**src/rtl/seq_mag_cmp.sv**
```systemverilog
// Purpose : multi-cycle magnitude comparator for WIDTH-bit operands. It compares
//           CHUNK bits per clock, MSB-first, and stops at the first chunk that differs.
// Latency : 1..NCHUNK cycles from the acceptance edge to done; equal operands take longest.
// Backpr. : start is sampled only in IDLE. While busy or done, start is ignored.
// Ports   : clk, rst (async, active-high); start/a/b/signed_mode request inputs;
//           busy (RUN), done (1-cycle pulse), a_lt_b/a_gt_b/a_eq_b registered result flags.
module seq_mag_cmp #(
    parameter int WIDTH = 16,
    parameter int CHUNK = 4
) (
    input  logic             clk,
    input  logic             rst,
    input  logic             start,
    input  logic [WIDTH-1:0] a,
    input  logic [WIDTH-1:0] b,
    input  logic             signed_mode,
    output logic             busy,
    output logic             done,
    output logic             a_lt_b,
    output logic             a_gt_b,
    output logic             a_eq_b
);
    localparam int NCHUNK = WIDTH / CHUNK;
    localparam int IDXW   = (NCHUNK > 1) ? $clog2(NCHUNK) : 1;

    typedef enum logic [1:0] {
        S_IDLE = 2'd0,
        S_RUN  = 2'd1,
        S_DONE = 2'd2
    } state_t;

    state_t            state_q, state_d;
    logic [IDXW-1:0]   idx_q, idx_d;
    logic [WIDTH-1:0]  a_q, a_d, b_q, b_d;
    logic [2:0]        flags_q, flags_d;   // {lt, gt, eq}
    logic              busy_q, busy_d;
    logic              done_q, done_d;

    logic [WIDTH-1:0]  a_sh, b_sh;
    logic [CHUNK-1:0]  a_chunk, b_chunk;
    logic              last_chunk;

    // Shift the current chunk up to the MSB end so the slice below has a
    // constant position; this avoids a variable-base part-select.
    assign a_sh       = a_q << (idx_q * CHUNK);
    assign b_sh       = b_q << (idx_q * CHUNK);
    assign a_chunk    = a_sh[WIDTH-1 -: CHUNK];
    assign b_chunk    = b_sh[WIDTH-1 -: CHUNK];
    assign last_chunk = (idx_q == IDXW'(NCHUNK - 1));

    always_comb begin
        state_d = state_q;
        idx_d   = idx_q;
        a_d     = a_q;
        b_d     = b_q;
        flags_d = flags_q;
        case (state_q)
            S_IDLE: begin
                if (start) begin
                    // Flipping both MSBs maps two's-complement onto offset binary,
                    // so the rest of the compare is purely unsigned.
                    a_d            = a;
                    a_d[WIDTH-1]   = a[WIDTH-1] ^ signed_mode;
                    b_d            = b;
                    b_d[WIDTH-1]   = b[WIDTH-1] ^ signed_mode;
                    idx_d          = '0;
                    flags_d        = 3'b000;
                    state_d        = S_RUN;
                end
            end
            S_RUN: begin
                if (a_chunk > b_chunk) begin
                    flags_d = 3'b010;
                    state_d = S_DONE;
                end else if (a_chunk < b_chunk) begin
                    flags_d = 3'b100;
                    state_d = S_DONE;
                end else if (last_chunk) begin
                    flags_d = 3'b001;
                    state_d = S_DONE;
                end else begin
                    idx_d = idx_q + IDXW'(1);
                end
            end
            S_DONE: begin
                state_d = S_IDLE;
            end
            default: begin
                state_d = S_IDLE;
            end
        endcase
        // busy/done are decoded from the next state so they come straight off flops.
        busy_d = (state_d == S_RUN);
        done_d = (state_d == S_DONE);
    end

    always_ff @(posedge clk or posedge rst) begin
        if (rst) begin
            state_q <= S_IDLE;
            idx_q   <= '0;
            a_q     <= '0;
            b_q     <= '0;
            flags_q <= 3'b000;
            busy_q  <= 1'b0;
            done_q  <= 1'b0;
        end else begin
            state_q <= state_d;
            idx_q   <= idx_d;
            a_q     <= a_d;
            b_q     <= b_d;
            flags_q <= flags_d;
            busy_q  <= busy_d;
            done_q  <= done_d;
        end
    end

    assign busy   = busy_q;
    assign done   = done_q;
    assign a_lt_b = flags_q[2];
    assign a_gt_b = flags_q[1];
    assign a_eq_b = flags_q[0];

endmodule

```
**config.mk**
```make
export PLATFORM = ihp-sg13g2
export DESIGN_NAME = seq_mag_cmp
export DESIGN_NICKNAME = d
export VERILOG_FILES = /design/src/rtl/seq_mag_cmp.sv
export SDC_FILE = /design/constraint.sdc
export NUM_CORES = 1
export LEC_CHECK = 0
export ABC_AREA = 1
export BUFFER_PORTS_ARGS = -buffer_cell sg13g2_buf_1
export CAP_MARGIN = 20
export CORE_UTILIZATION = 30
export CTS_CLUSTER_DIAMETER = 200
export DETAILED_ROUTE_END_ITERATION = 6
export GPL_ROUTABILITY_DRIVEN = 0
export MAX_ROUTING_LAYER = Metal4
export PLACE_DENSITY = 0.59
export SETUP_SLACK_MARGIN = 0.1
export SYNTH_ARGS = -nofsm -noshare
export SYNTH_HDL_FRONTEND = slang
export SYNTH_SLANG_ARGS = --single-unit
```
**constraint.sdc**
```tcl
create_clock -name clk -period 3.5 [get_ports clk]
set_clock_uncertainty 0.15 [all_clocks]
set_input_delay 0 -clock clk [delete_from_list [all_inputs] [get_ports clk]]
set_output_delay 0 -clock clk [all_outputs]
set_load 0.03 [all_outputs]
```
# == After elaboration in Yosys (flattened, before gate mapping) ==
# Index checks and enable logic that the tools add are counted.
# totals
register_bits,41
output_inout_bits,5
# op_classes
reduce_logical,5
eq_ne,9
n_addsub,1
n_mux,15
order_cmp,2
shifts,2
n_bitwise,2
# ops
cell,n
$shl 16x4->16,2
$mux 2,8
$mux 3,4
$ne 2x2->1 const B,4
$pmux 2 s2,2
$pmux 3 s2,1
$reduce_and 5->1,1
$eq 2x1->1 const B,2
$eq 2x2->1 const B,2
$gt 4x4->1,1
$lt 4x4->1,1
$ne 4x4->1 const B,1
$reduce_and 3->1,1
$add 2x1->2 const B,1
$logic_not 2->1,1
$reduce_and 2->1,1
$reduce_bool 2->1,1
$xor 1x1->1,2

# == Depth between registers and ports, before layout ==
# Gate-level depths: netlist (run 1).
# logic_depth
depth_word,6
depth_mapped,16
mapped_depth_nobuf,15

# == Worst setup path before layout (run 1) ==
# No wires, ideal clock.
# synth_path
path_kind,flip-flop to flip-flop
startpoint,reg idx_q[0]
endpoint,reg flags_q[1]
required_ns,3.220
setup_time_ns,0.130
arrival_time_ns,1.043
path_buffers,1
path_stages_with_launch,13
setup_slack_ns,2.177
path_cell_list,dfrbpq_1 buf_16 nand2_2 nor2_2 nand2b_1 nor2_2 nand2_2 nand2_2 nor2_2 nand2_2 nand2_2 nand3_1 o21ai_1
# synth_via
elab_chain_cells,5
# synth_rtl
element,line_no,source
from (decl),33,"logic [IDXW-1:0] idx_q, idx_d;"
from (signal assigned),108,idx_q <= idx_d;
"$shl 16x4->16, on equally long branches","45, 46",
$lt 4x4->1,75,end else if (a_chunk < b_chunk) begin
$mux 3,75,
$mux 3,72,if (a_chunk > b_chunk) begin
$pmux 3 s2,57,case (state_q)
to (signal assigned),111,flags_q <= flags_d;
to (decl),35,"logic [2:0] flags_q, flags_d;"
# Several ways; a longest one is shown, not always the timed one.
# A chain may end at the register's enable or synchronous reset.

# == Worst setup path in the final report (run 1) ==
# layout_path
startpoint,reg idx_q[0]
endpoint,reg flags_q[2]
# Same word-level chain as after synthesis.

==> reports/qor.yml, run 1 <==
grt:
  overflow: 0
  antenna_found_initial: 0
  grt_max_degree: 9
  grt_pass1_vias: 1859
  track_usage: 0.0621
  grt_pass1_wl_um: 10800
outcome:
  status: "completed"
detailed_routing:
  viasPerCell: 5.26
  drt_iter0_drc: 49
  wl_metal3_um: 3000
  dr.pass1.iters: 4
  metal4_length_um: 13
  drc: 0
  wirelength_metal2_um: 3500
  wl_um: 6510
  antenna_left: 0
  top_layer: "Metal4"
  via_count: 1656
  wl_per_cell_um: 20.7
sta:
  drv_slew: 0
  setup_ws_ns: 1.52
  finalSetupViolCount: 0
  rsz0062_at_grt: "false"
  tightest_slew_ns: 0.313
  timing.fmax_ghz: 0.506
  finalHoldViolations: 0
  setup_tns_ns: 0
  fin_crit_ns: 1.98
  drv_fanout: 0
  relSlewSlack: 0.875
  fin_crit_sh: 0.565
floorplan:
  die-area_mm2: 0.0215
  num_rows: 29
  io_pins: 41
  die_h_um: 147
  core_area_mm2: 0.0122
  initial_core_util: 0.307
  taps: 0
  die_w_um: 147
critical_path:
  r2r-end: "flags_q[2]"
  reg2reg_depth: 15
  r2r_slack_ns: 1.52
  worst_ep_required_time_ns: 3.44
  crit_type: "register to register"
  cp-end-kind: "register"
  start_kind: "register"
  cp_max_fo: 7
  worstPathArrival_ns: 1.92
  r2r-start: "idx_q[0]"
synthesis:
  synth-seq-cells: 39
  avgSynthCellArea_um2: 17.1
  syn_inst: 218
  syn_nets: 254
  synth.distinct_cells: 26
  ys_top_cells_by_area: "dfrbpq_1 51%, mux2_1 12%, nor2_1 6.2%"
  ys_seq_area_frac: 0.511
  syn_area_mm2: 0.00374
  yosysWarnings: 1
  yosys.area.top_type: "dfrbpq_1"
  synth_top_area_frac: 0.511
cells_and_area:
  diodes: 0
  syn_to_final_growth_pct: 28.3
  mostFrequentLayoutCells: "56 x buf_1, 39 x dfrbpq_1, 39 x dlygate4sd3_1"
  final_common_cell: "buf_1"
  drive_above_1_share: 0.127
  fin_nets: 352
  fin_util: 0.394
  fin_area_mm2: 0.00479
clock_network:
  cts.clk_slew.worst_paths_ns: 0.04
  cts_setup_buffers: 0
  cts_tree: "done"
  insertion_delay_ns: 0.23
  clk_path_buf_depth: 2
  cts_buffers: 9
  cts.sinks: 39
  htree_levels: 3
  cts_root_buffer: "buf_4"
placement:
  hpwl_um: 5160
  place_area_mm2: 0.00402
  pre_cts_ws_ns: 1.54
  port_buffers: 40
min_path:
  hp-class: "input pin to register"
  min_from: "start"
  min_path_cells: 4
  min_to: "flags_q[0]"
run:
  cap_violations: 0
power:
  p_per_area_mw_per_mm2: 378
  p_leak_nw: 490
  ir_drop_mv: 4.26
## logic make-up after synthesis
| family | synth area share |
|---|---|
| compound gates | 0.0355 |
| mux | 0.117 |
| simple gates | 0.270 |
| buf+inv | 0.0588 |
| xor+xnor | 0.00777 |
| flops | 0.511 |
## per-layer routing
metal / track usage / vias up
Metal1: - / 927
Metal2: 0.109 / 723
Metal3: 0.0740 / 6
Metal4: 0 / 0
Metal5: - / -
## final cells by class
class                      instances  area (µm²)
multi-input combinational        156        1610
timing repair buffer              95        1040
sequential                        39        1910
inverter                          15        98.0
fill                             763        7360
clock buffer                       9         131
clock inverter                     1        5.44
## worst max-delay path: stages (launching register included)
cell and delay [ns]:
dfrbpq_1 0.21, buf_1 0.14, buf_1 0.18, buf_1 0.21, nand2_2 0.20, inv_2 0.09
nand2_2 0.05, nand2_2 0.03, nor2_2 0.04, nand2_1 0.05, nand2_1 0.06, nor2_2 0.07
nand2_2 0.08, nand2_2 0.05, nand3_1 0.12, o21ai_1 0.11
## flip-flops by register name, indices dropped and copies added (netlist names)
| signal | flops |
|---|---|
| a_q | 16 |
| b_q | 16 |
| done | 1 |
| flags_q | 3 |
| idx_q | 2 |
| state_q | 1 |
## timing repair
| action | CTS | global route |
|---|---|---|
| gates resized for setup | 0 | 0 |
| hold buffers | 39 | 0 |
| endpoints found under the hold margin | 37 | 0 |
| setup endpoints to repair | 0 | 0 |
## worst max-delay path by stage
stage	from	to	slack, ns	depth (start not counted)
finish	idx_q[0]	flags_q[2]	1.52	15
global route	idx_q[0]	flags_q[2]	1.33	14
CTS	idx_q[0]	idx_q[0]	1.52	16
detailed placement	idx_q[0]	flags_q[2]	1.54	15
global placement	idx_q[0]	flags_q[2]	1.58	15
floorplan	idx_q[0]	flags_q[1]	2.18	12
## metrics by stage
step                      power (mW)  hold WS, ns  instances
after global placement          1.59       0.0305        266
after floorplan                 1.48      -0.0359        218
final                           1.81       0.0538        315
after CTS                       1.83       0.0449        315
after detailed placement        1.59       0.0279        266
after global routing            1.94       0.0906        315
## cell usage after synthesis
library cell  instances
nand4_1               1
a21oi_2               1
nor2b_1               4
buf_16                1
nor2_1               32
nand2_1              31
nor3_1                4
nand3_1               8
buf_4                 1
inv_8                 1
nor2_2               13
buf_1                 4
or2_1                 1
nand3b_1              1
mux2_1               24
dfrbpq_1             39
inv_2                 2
nand2_2              11
nand2b_1              7
xnor2_1               2
a21oi_1               9
buf_8                 1
nor3_2                3
inv_1                12
o21ai_1               4
buf_2                 1
## power breakdown
group	switching, mW	internal, mW
combinational	0.345	0.313
clock	0.0967	0.0949
sequential	0.0736	0.887
total	0.515	1.30
Power figures use the tool's default switching activity.
==> run 2, diff against run 1 <==
--- a/config.mk
+++ b/config.mk
@@ -5,7 +5,7 @@
 export SDC_FILE = /design/constraint.sdc
 export NUM_CORES = 1
 export LEC_CHECK = 0
-export ABC_AREA = 1
+export ABC_AREA = 0
 export BUFFER_PORTS_ARGS = -buffer_cell sg13g2_buf_1
 export CAP_MARGIN = 20
 export CORE_UTILIZATION = 30
@@ -13,7 +13,7 @@
 export DETAILED_ROUTE_END_ITERATION = 6
 export GPL_ROUTABILITY_DRIVEN = 0
 export MAX_ROUTING_LAYER = Metal4
-export PLACE_DENSITY = 0.59
+export PLACE_DENSITY = 0.61
 export SETUP_SLACK_MARGIN = 0.1
 export SYNTH_ARGS = -nofsm -noshare
 export SYNTH_HDL_FRONTEND = slang
==> constraint.sdc (replaced) <==
create_clock -name clk -period 1.8 [get_ports clk]
set_clock_uncertainty 0.15 [all_clocks]
set_input_delay 0 -clock clk [delete_from_list [all_inputs] [get_ports clk]]
set_output_delay 0 -clock clk [all_outputs]
set_load 0.03 [all_outputs]
==> run 2 against run 1 <==
Effect of this change: count of clock-buffer cells in the layout is the same; non-clock buffer count shrank 3; core utilization grew 1.6 points; die area shrank 7.3%; synthesized area shrank 9.5%; cell area shrank 7.7%; wire length shrank 9.8%; global-route usage shrank 0.18 points; largest power group unchanged; first-iteration DRC count shrank 22%.
==> reports/qor.yml, run 2 <==
critical_path:
  cp_max_fo: 8  # +1
  worstPathArrival_ns: 1.55  # -0.37 ns
  start_kind: "register"
  crit_type: "register to register"
  worst_ep_required_time_ns: 1.76  # -1.68 ns
  cp-end-kind: "register"
  reg2reg_depth: 8  # -7
power:
  p_sw_uw: 704  # +37%
  p_comb_frac: 0.288  # -0.075
  finalPower_mw: 3.11  # +72%
  p_int_mw: 2.41  # +86%
  p_clk_frac: 0.119  # +0.013
  p_per_area_mw_per_mm2: 704  # +86%
  p_seq_frac: 0.593  # +0.062
  ir_drop_mv: 4.33  # +1.8%
  p_leak_nw: 427  # -13%
  p_sw_frac: 0.226  # -0.0583
sta:
  finalHoldViolations: 0  # unchanged
  rsz0062_at_grt: "false"
  tightest_slew_ns: 0.231  # -0.0819 ns
  drv_fanout: 0  # unchanged
  drv_slew: 0  # unchanged
  setup_ws_ns: 0.214  # -1.31 ns
  relSlewSlack: 0.908  # +0.0327
  finalSetupViolCount: 0  # unchanged
  fin_crit_sh: 0.881  # +0.316
  fin_crit_ns: 1.59  # -0.391 ns
  setup_tns_ns: 0  # unchanged
  timing.fmax_ghz: 0.630  # +25%
synthesis:
  yosys.area.top_type: "dfrbpq_1"
  ys_top_cells_by_area: "dfrbpq_1 56%, mux2_1 14%, mux4_1 10%"
  ys_seq_area_frac: 0.565  # +0.0535
  yosysMostFrequentCell: "dfrbpq_1"
  syn_nets: 174  # -31%
  syn_inst: 138  # -37%
  synth.distinct_cells: 27  # +3.8%
  yosysWarnings: 1  # unchanged
  avgSynthCellArea_um2: 24.5  # +43%
  ys.flop_type: "dfrbpq_1"
  synth_top_area_frac: 0.565  # +0.0535
  syn_area_mm2: 0.00338  # -9.5%
  yosys-top-cells-count: "39 x dfrbpq_1, 27 x mux2_1, 10 x inv_1"
  synth-seq-cells: 39  # unchanged
run:
  cap_violations: 0  # unchanged
clock_network:
  clk_path_buf_depth: 2  # unchanged
  htree_levels: 3  # unchanged
  cts_buffers: 9  # unchanged
  cts_root_buffer: "buf_4"
  insertion_delay_ns: 0.23  # about the same
  ctsResizeCount: 0  # unchanged
  cts_tree: "done"
  cts.sinks: 39  # unchanged
  cts.clk_slew.worst_paths_ns: 0.04  # about the same
grt:
  antenna_found_initial: 0  # unchanged
  busiest_layer: "Metal2"
  track_usage: 0.0604  # -0.00176
  metal4_usage: 0.000468  # +0.000468
  grt_pass1_wl_um: 9300  # -14%
  grt_pass1_vias: 1458  # -22%
  overflow: 0  # unchanged
  grt_use_metal3: 0.0671  # -0.00685
  grt_max_degree: 9  # unchanged
  grt_util_metal2: 0.111  # +0.00278
cells_and_area:
  diodes: 0  # unchanged
  mostFrequentLayoutCells: "52 x buf_1, 39 x dfrbpq_1, 35 x dlygate4sd3_1"
  nFillCells: 652  # -15%
  final_cells: 234  # -26%
  syn_to_final_growth_pct: 30.8
  largestRegisters: "a_q (16), b_q (16), flags_q (3)"
  fin_nets: 271  # -23%
  final_common_cell: "buf_1"
  drive_above_1_share: 0.0855  # -0.0415
min_path:
  min_path_cells: 5  # +1
  hp-class: "input pin to register"
outcome:
  status: "completed"
detailed_routing:
  wl_um: 5880  # -9.8%
  via_count: 1308  # -21%
  drt_iter0_drc: 38  # -22%
  antenna_left: 0  # unchanged
  drc: 0  # unchanged
  dr.pass1.iters: 4  # unchanged
  wl_per_cell_um: 25.1  # +21%
  viasPerCell: 5.59  # +6.3%
  wl_metal3_um: 2540  # -15%
  wirelength_metal2_um: 3270  # -6.4%
  metal4_length_um: 60  # +360%
floorplan:
  die-area_mm2: 0.0199  # -7.3%
  core_area_mm2: 0.0108  # -11%
  die_w_um: 141  # -3.7%
  num_rows: 27  # -6.9%
  die_h_um: 141  # -3.7%
  io_pins: 41  # unchanged
  initial_core_util: 0.314  # +0.00645
  taps: 0  # unchanged
placement:
  hpwl_um: 4390  # -15%
  port_buffers: 40  # unchanged
  pre_cts_ws_ns: 0.228  # -1.32 ns
  dp_cells: 189  # -29%
## run 2: kinds of logic after synthesis
kind of cell / share of synthesized area
flops: 0.565
compound gates: 0.0526
mux: 0.246
buf+inv: 0.0424
simple gates: 0.0681
xor+xnor: 0.0258
## run 2: power by group through the flow
stage | clock network [mW] | logic [mW] | registers (mW)
final | 0.372 | 0.897 | 1.85
after global placement | 0 | 0.838 | 1.87
after floorplan | 0 | 0.666 | 1.84
after global routing | 0.421 | 0.983 | 1.89
after CTS | 0.379 | 0.898 | 1.86
after detailed placement | 0 | 0.843 | 1.87
## run 2: what timing repair did
action / 4_1_cts / 5_1_grt
setup buffers: 0 / 0
endpoints found under the hold margin: 37 / 0
hold buffers: 35 / 0
## run 2: final cells by class
cell class / count / area (µm²) / share of cell area
Multi-Input combinational cell: 83 / 1330 / 0.300
Clock buffer: 9 / 131 / 0.0295
Timing Repair Buffer: 92 / 994 / 0.225
Inverter: 10 / 54.4 / 0.0123
Sequential cell: 39 / 1910 / 0.432
Clock inverter: 1 / 5.44 / 0.00123
## run 2: layer usage
metal	share of wire	vias to the layer above
Metal1	-	730
Metal5	0	-
Metal4	0.010	0
Metal2	0.56	561
Metal3	0.43	17
## run 2: path summary, 6_finish.rpt
kind | start | end | slack (ns)
worst max-delay path | idx_q[0] | flags_q[1] | 0.21
worst min-delay path | start | a_q[8] | 0.03
worst max register to register | idx_q[0] | flags_q[1] | 0.21
worst min register to register | flags_q[2] | flags_q[2] | 0.16
max in group asynchronous | rst | b_q[3] | 0.64
min in group asynchronous | rst | a_q[3] | 0.34
## run 2: metrics by stage
stage | utilization | area (µm²) | hold WS (ns)
3_5_place_dp | 0.345 | 3720 | 0.0134
6_report | 0.410 | 4420 | 0.0299
2_1_floorplan | - | 3380 | -0.0544
3_3_place_gp | 0.345 | 3720 | 0.0110
4_1_cts | 0.410 | 4420 | 0.0262
5_1_grt | 0.410 | 4420 | 0.0372
## run 2: worst max-delay path, cell delays in order, from the launching register on
cell	delay, ns
dfrbpq_1	0.18
buf_2	0.17
mux4_1	0.30
xor2_1	0.12
nor4_2	0.17
buf_1	0.14
a21oi_2	0.07
nor2_2	0.06
a21o_1	0.10
==> run 3, diff against run 2 <==
--- a/config.mk
+++ b/config.mk
@@ -13,7 +13,7 @@
 export DETAILED_ROUTE_END_ITERATION = 6
 export GPL_ROUTABILITY_DRIVEN = 0
 export MAX_ROUTING_LAYER = Metal4
-export PLACE_DENSITY = 0.61
+export PLACE_DENSITY = 0.59
 export SETUP_SLACK_MARGIN = 0.1
 export SYNTH_ARGS = -nofsm -noshare
 export SYNTH_HDL_FRONTEND = slang
==> constraint.sdc (replaced) <==
create_clock -name clk -period 1.7 [get_ports clk]
set_clock_uncertainty 0.15 [all_clocks]
set_input_delay 0 -clock clk [delete_from_list [all_inputs] [get_ports clk]]
set_output_delay 0 -clock clk [all_outputs]
set_load 0.03 [all_outputs]
==> run 3 against run 2 <==
Effect of this change: non-clock buffer count grew 9; combinational power grew 11%; sequential share of layout area shrank 0.89 points; power grew 7.8%; clock power grew 4%; critical path depth is the same; worst hold slack lost 0.015 ns; cell area grew 2.3%; wire length grew 3.6%; critical endpoint unchanged; global-route usage grew 0.31 points; die area is the same.
==> reports/qor.yml, run 3 (synthesis results as in run 2) <==
outcome:
  status: "completed"
sta:
  finalHoldViolations: 0  # unchanged
  setup_tns_ns: 0  # unchanged
  drv_fanout: 0  # unchanged
  tightest_slew_ns: 0.230  # -0.000340 ns
  fin_crit_sh: 0.891  # +0.00957
  drv_slew: 0  # unchanged
  fin_crit_ns: 1.51  # -0.0719 ns
  finalSetupViolCount: 0  # unchanged
  setup_ws_ns: 0.186  # -0.0281 ns
  relSlewSlack: 0.908  # about the same
  timing.fmax_ghz: 0.660  # +4.7%
  rsz0062_at_grt: "false"
clock_network:
  cts_root_buffer: "buf_4"
  clk_path_buf_depth: 2  # unchanged
  htree_levels: 3  # unchanged
  cts_tree: "done"
  cts_buffers: 9  # unchanged
  cts.clk_slew.worst_paths_ns: 0.04  # about the same
  insertion_delay_ns: 0.23  # about the same
  cts.sinks: 39  # unchanged
grt:
  overflow: 0  # unchanged
  metal4_usage: 0  # -0.000468
  busiest_layer: "Metal2"
  grt_max_degree: 9  # unchanged
  track_usage: 0.0635  # +0.00311
  grt_pass1_wl_um: 9700  # +4.3%
  grt_use_metal3: 0.0775  # +0.0104
  antenna_found_initial: 0  # unchanged
  grt_pass1_vias: 1533  # +5.1%
  grt_util_metal2: 0.109  # -0.00281
detailed_routing:
  dr.pass1.iters: 4  # unchanged
  drt_iter0_drc: 28  # -26%
  wl_um: 6090  # +3.6%
  viasPerCell: 5.57  # -0.32%
  wl_per_cell_um: 25.0  # -0.28%
  drc: 0  # unchanged
  via_count: 1354  # +3.5%
  antenna_left: 0  # unchanged
floorplan:
  die_h_um: 141  # unchanged
  num_rows: 27  # unchanged
  initial_core_util: 0.314  # unchanged
  die_w_um: 141  # unchanged
  taps: 0  # unchanged
  core_area_mm2: 0.0108  # unchanged
  io_pins: 41  # unchanged
  die-area_mm2: 0.0199  # unchanged
min_path:
  hp-class: "input pin to register"
cells_and_area:
  final_common_cell: "buf_1"
  diodes: 0  # unchanged
  fin_nets: 280  # +3.3%
  mostFrequentLayoutCells: "61 x buf_1, 37 x dfrbpq_1, 35 x dlygate4sd3_1"
  largestRegisters: "a_q (16), b_q (16), flags_q (3)"
  nFillCells: 637  # -2.3%
  syn_to_final_growth_pct: 33.8
  drive_above_1_share: 0.0947  # +0.00918
power:
  p_sw_uw: 759  # +7.8%
  ir_drop_mv: 6.41  # +48%
  p_sw_frac: 0.226  # about the same
  finalPower_mw: 3.36  # +7.8%
  p_clk_frac: 0.115  # -0.004
  p_seq_frac: 0.586  # -0.007
  p_per_area_mw_per_mm2: 741  # +5.3%
  p_comb_frac: 0.299  # +0.011
  p_int_mw: 2.60  # +7.7%
  p_leak_nw: 423  # -1.0%
critical_path:
  cp-end-kind: "register"
  cp_max_fo: 5  # -3
  worst_ep_required_time_ns: 1.66  # -0.10 ns
  worstPathArrival_ns: 1.47  # -0.08 ns
  start_kind: "register"
  crit_type: "register to register"
placement:
  pre_cts_ws_ns: 0.127  # -0.101 ns
  port_buffers: 40  # unchanged
  hpwl_um: 4570  # +4.1%
run:
  cap_violations: 0  # unchanged
## run 3: metrics by stage
stage          hold WS [ns]  std cells  utilization  instance area (µm²)
6_report             0.0150        243        0.420                 4530
2_1_floorplan       -0.0544        138            -                 3380
3_3_place_gp         0.0181        193        0.348                 3750
5_1_grt              0.0380        243        0.420                 4530
3_5_place_dp         0.0146        193        0.348                 3750
4_1_cts              0.0115        238        0.413                 4460
## run 3: final timing paths
path                            start    endpoint  slack [ns]  cells past startpoint
setup / recovery             idx_q[0]  flags_q[1]        0.19                      8
setup reg to reg             idx_q[0]  flags_q[1]        0.19                      8
hold / removal                  start     a_q[14]        0.02                      6
min in group asynchronous         rst      a_q[5]        0.05                      3
hold reg to reg            flags_q[0]  flags_q[0]        0.16                      1
max in group asynchronous         rst     a_q[10]        1.05                      4
## run 3: what timing repair did
item                                   CTS  global route
setup buffers                            0             5
hold buffers                            35             0
endpoints found under the hold margin   32             0
setup endpoints to repair                0             4
resized for setup                        0             7
## run 3: power groups by stage
stage          registers, mW  logic [mW]  clock network (mW)
3_5_place_dp            1.99       0.890                   0
5_1_grt                 2.01        1.10               0.439
3_3_place_gp            2.00       0.880                   0
2_1_floorplan           1.95       0.705                   0
6_report                1.96        1.00               0.386
4_1_cts                 1.97       0.957               0.401
## run 3: routing by layer
metal,part of all wire,vias up,routed length (µm)
Metal4,0.014,0,84
Metal2,0.52,583,3140
Metal1,-,749,-
Metal3,0.47,22,2860
Metal5,0,-,0
## run 3: layout make-up
cell class | count | area [µm²] | share of cell area
clock inverters | 1 | 5.44 | 0.00120
clock buffers | 9 | 131 | 0.0289
multi-input cells | 83 | 1330 | 0.294
repair buffers | 101 | 1090 | 0.241
flip-flops and latches | 39 | 1910 | 0.423
inverters | 10 | 54.4 | 0.0120
## run 3: worst max-delay path: stages, from the launching register on
cell,delay (ns)
dfrbpq_2,0.21
buf_8,0.10
mux4_1,0.27
xor2_1,0.13
nor4_2,0.18
buf_2,0.13
a21oi_2,0.07
nor2_2,0.06
a21o_1,0.10
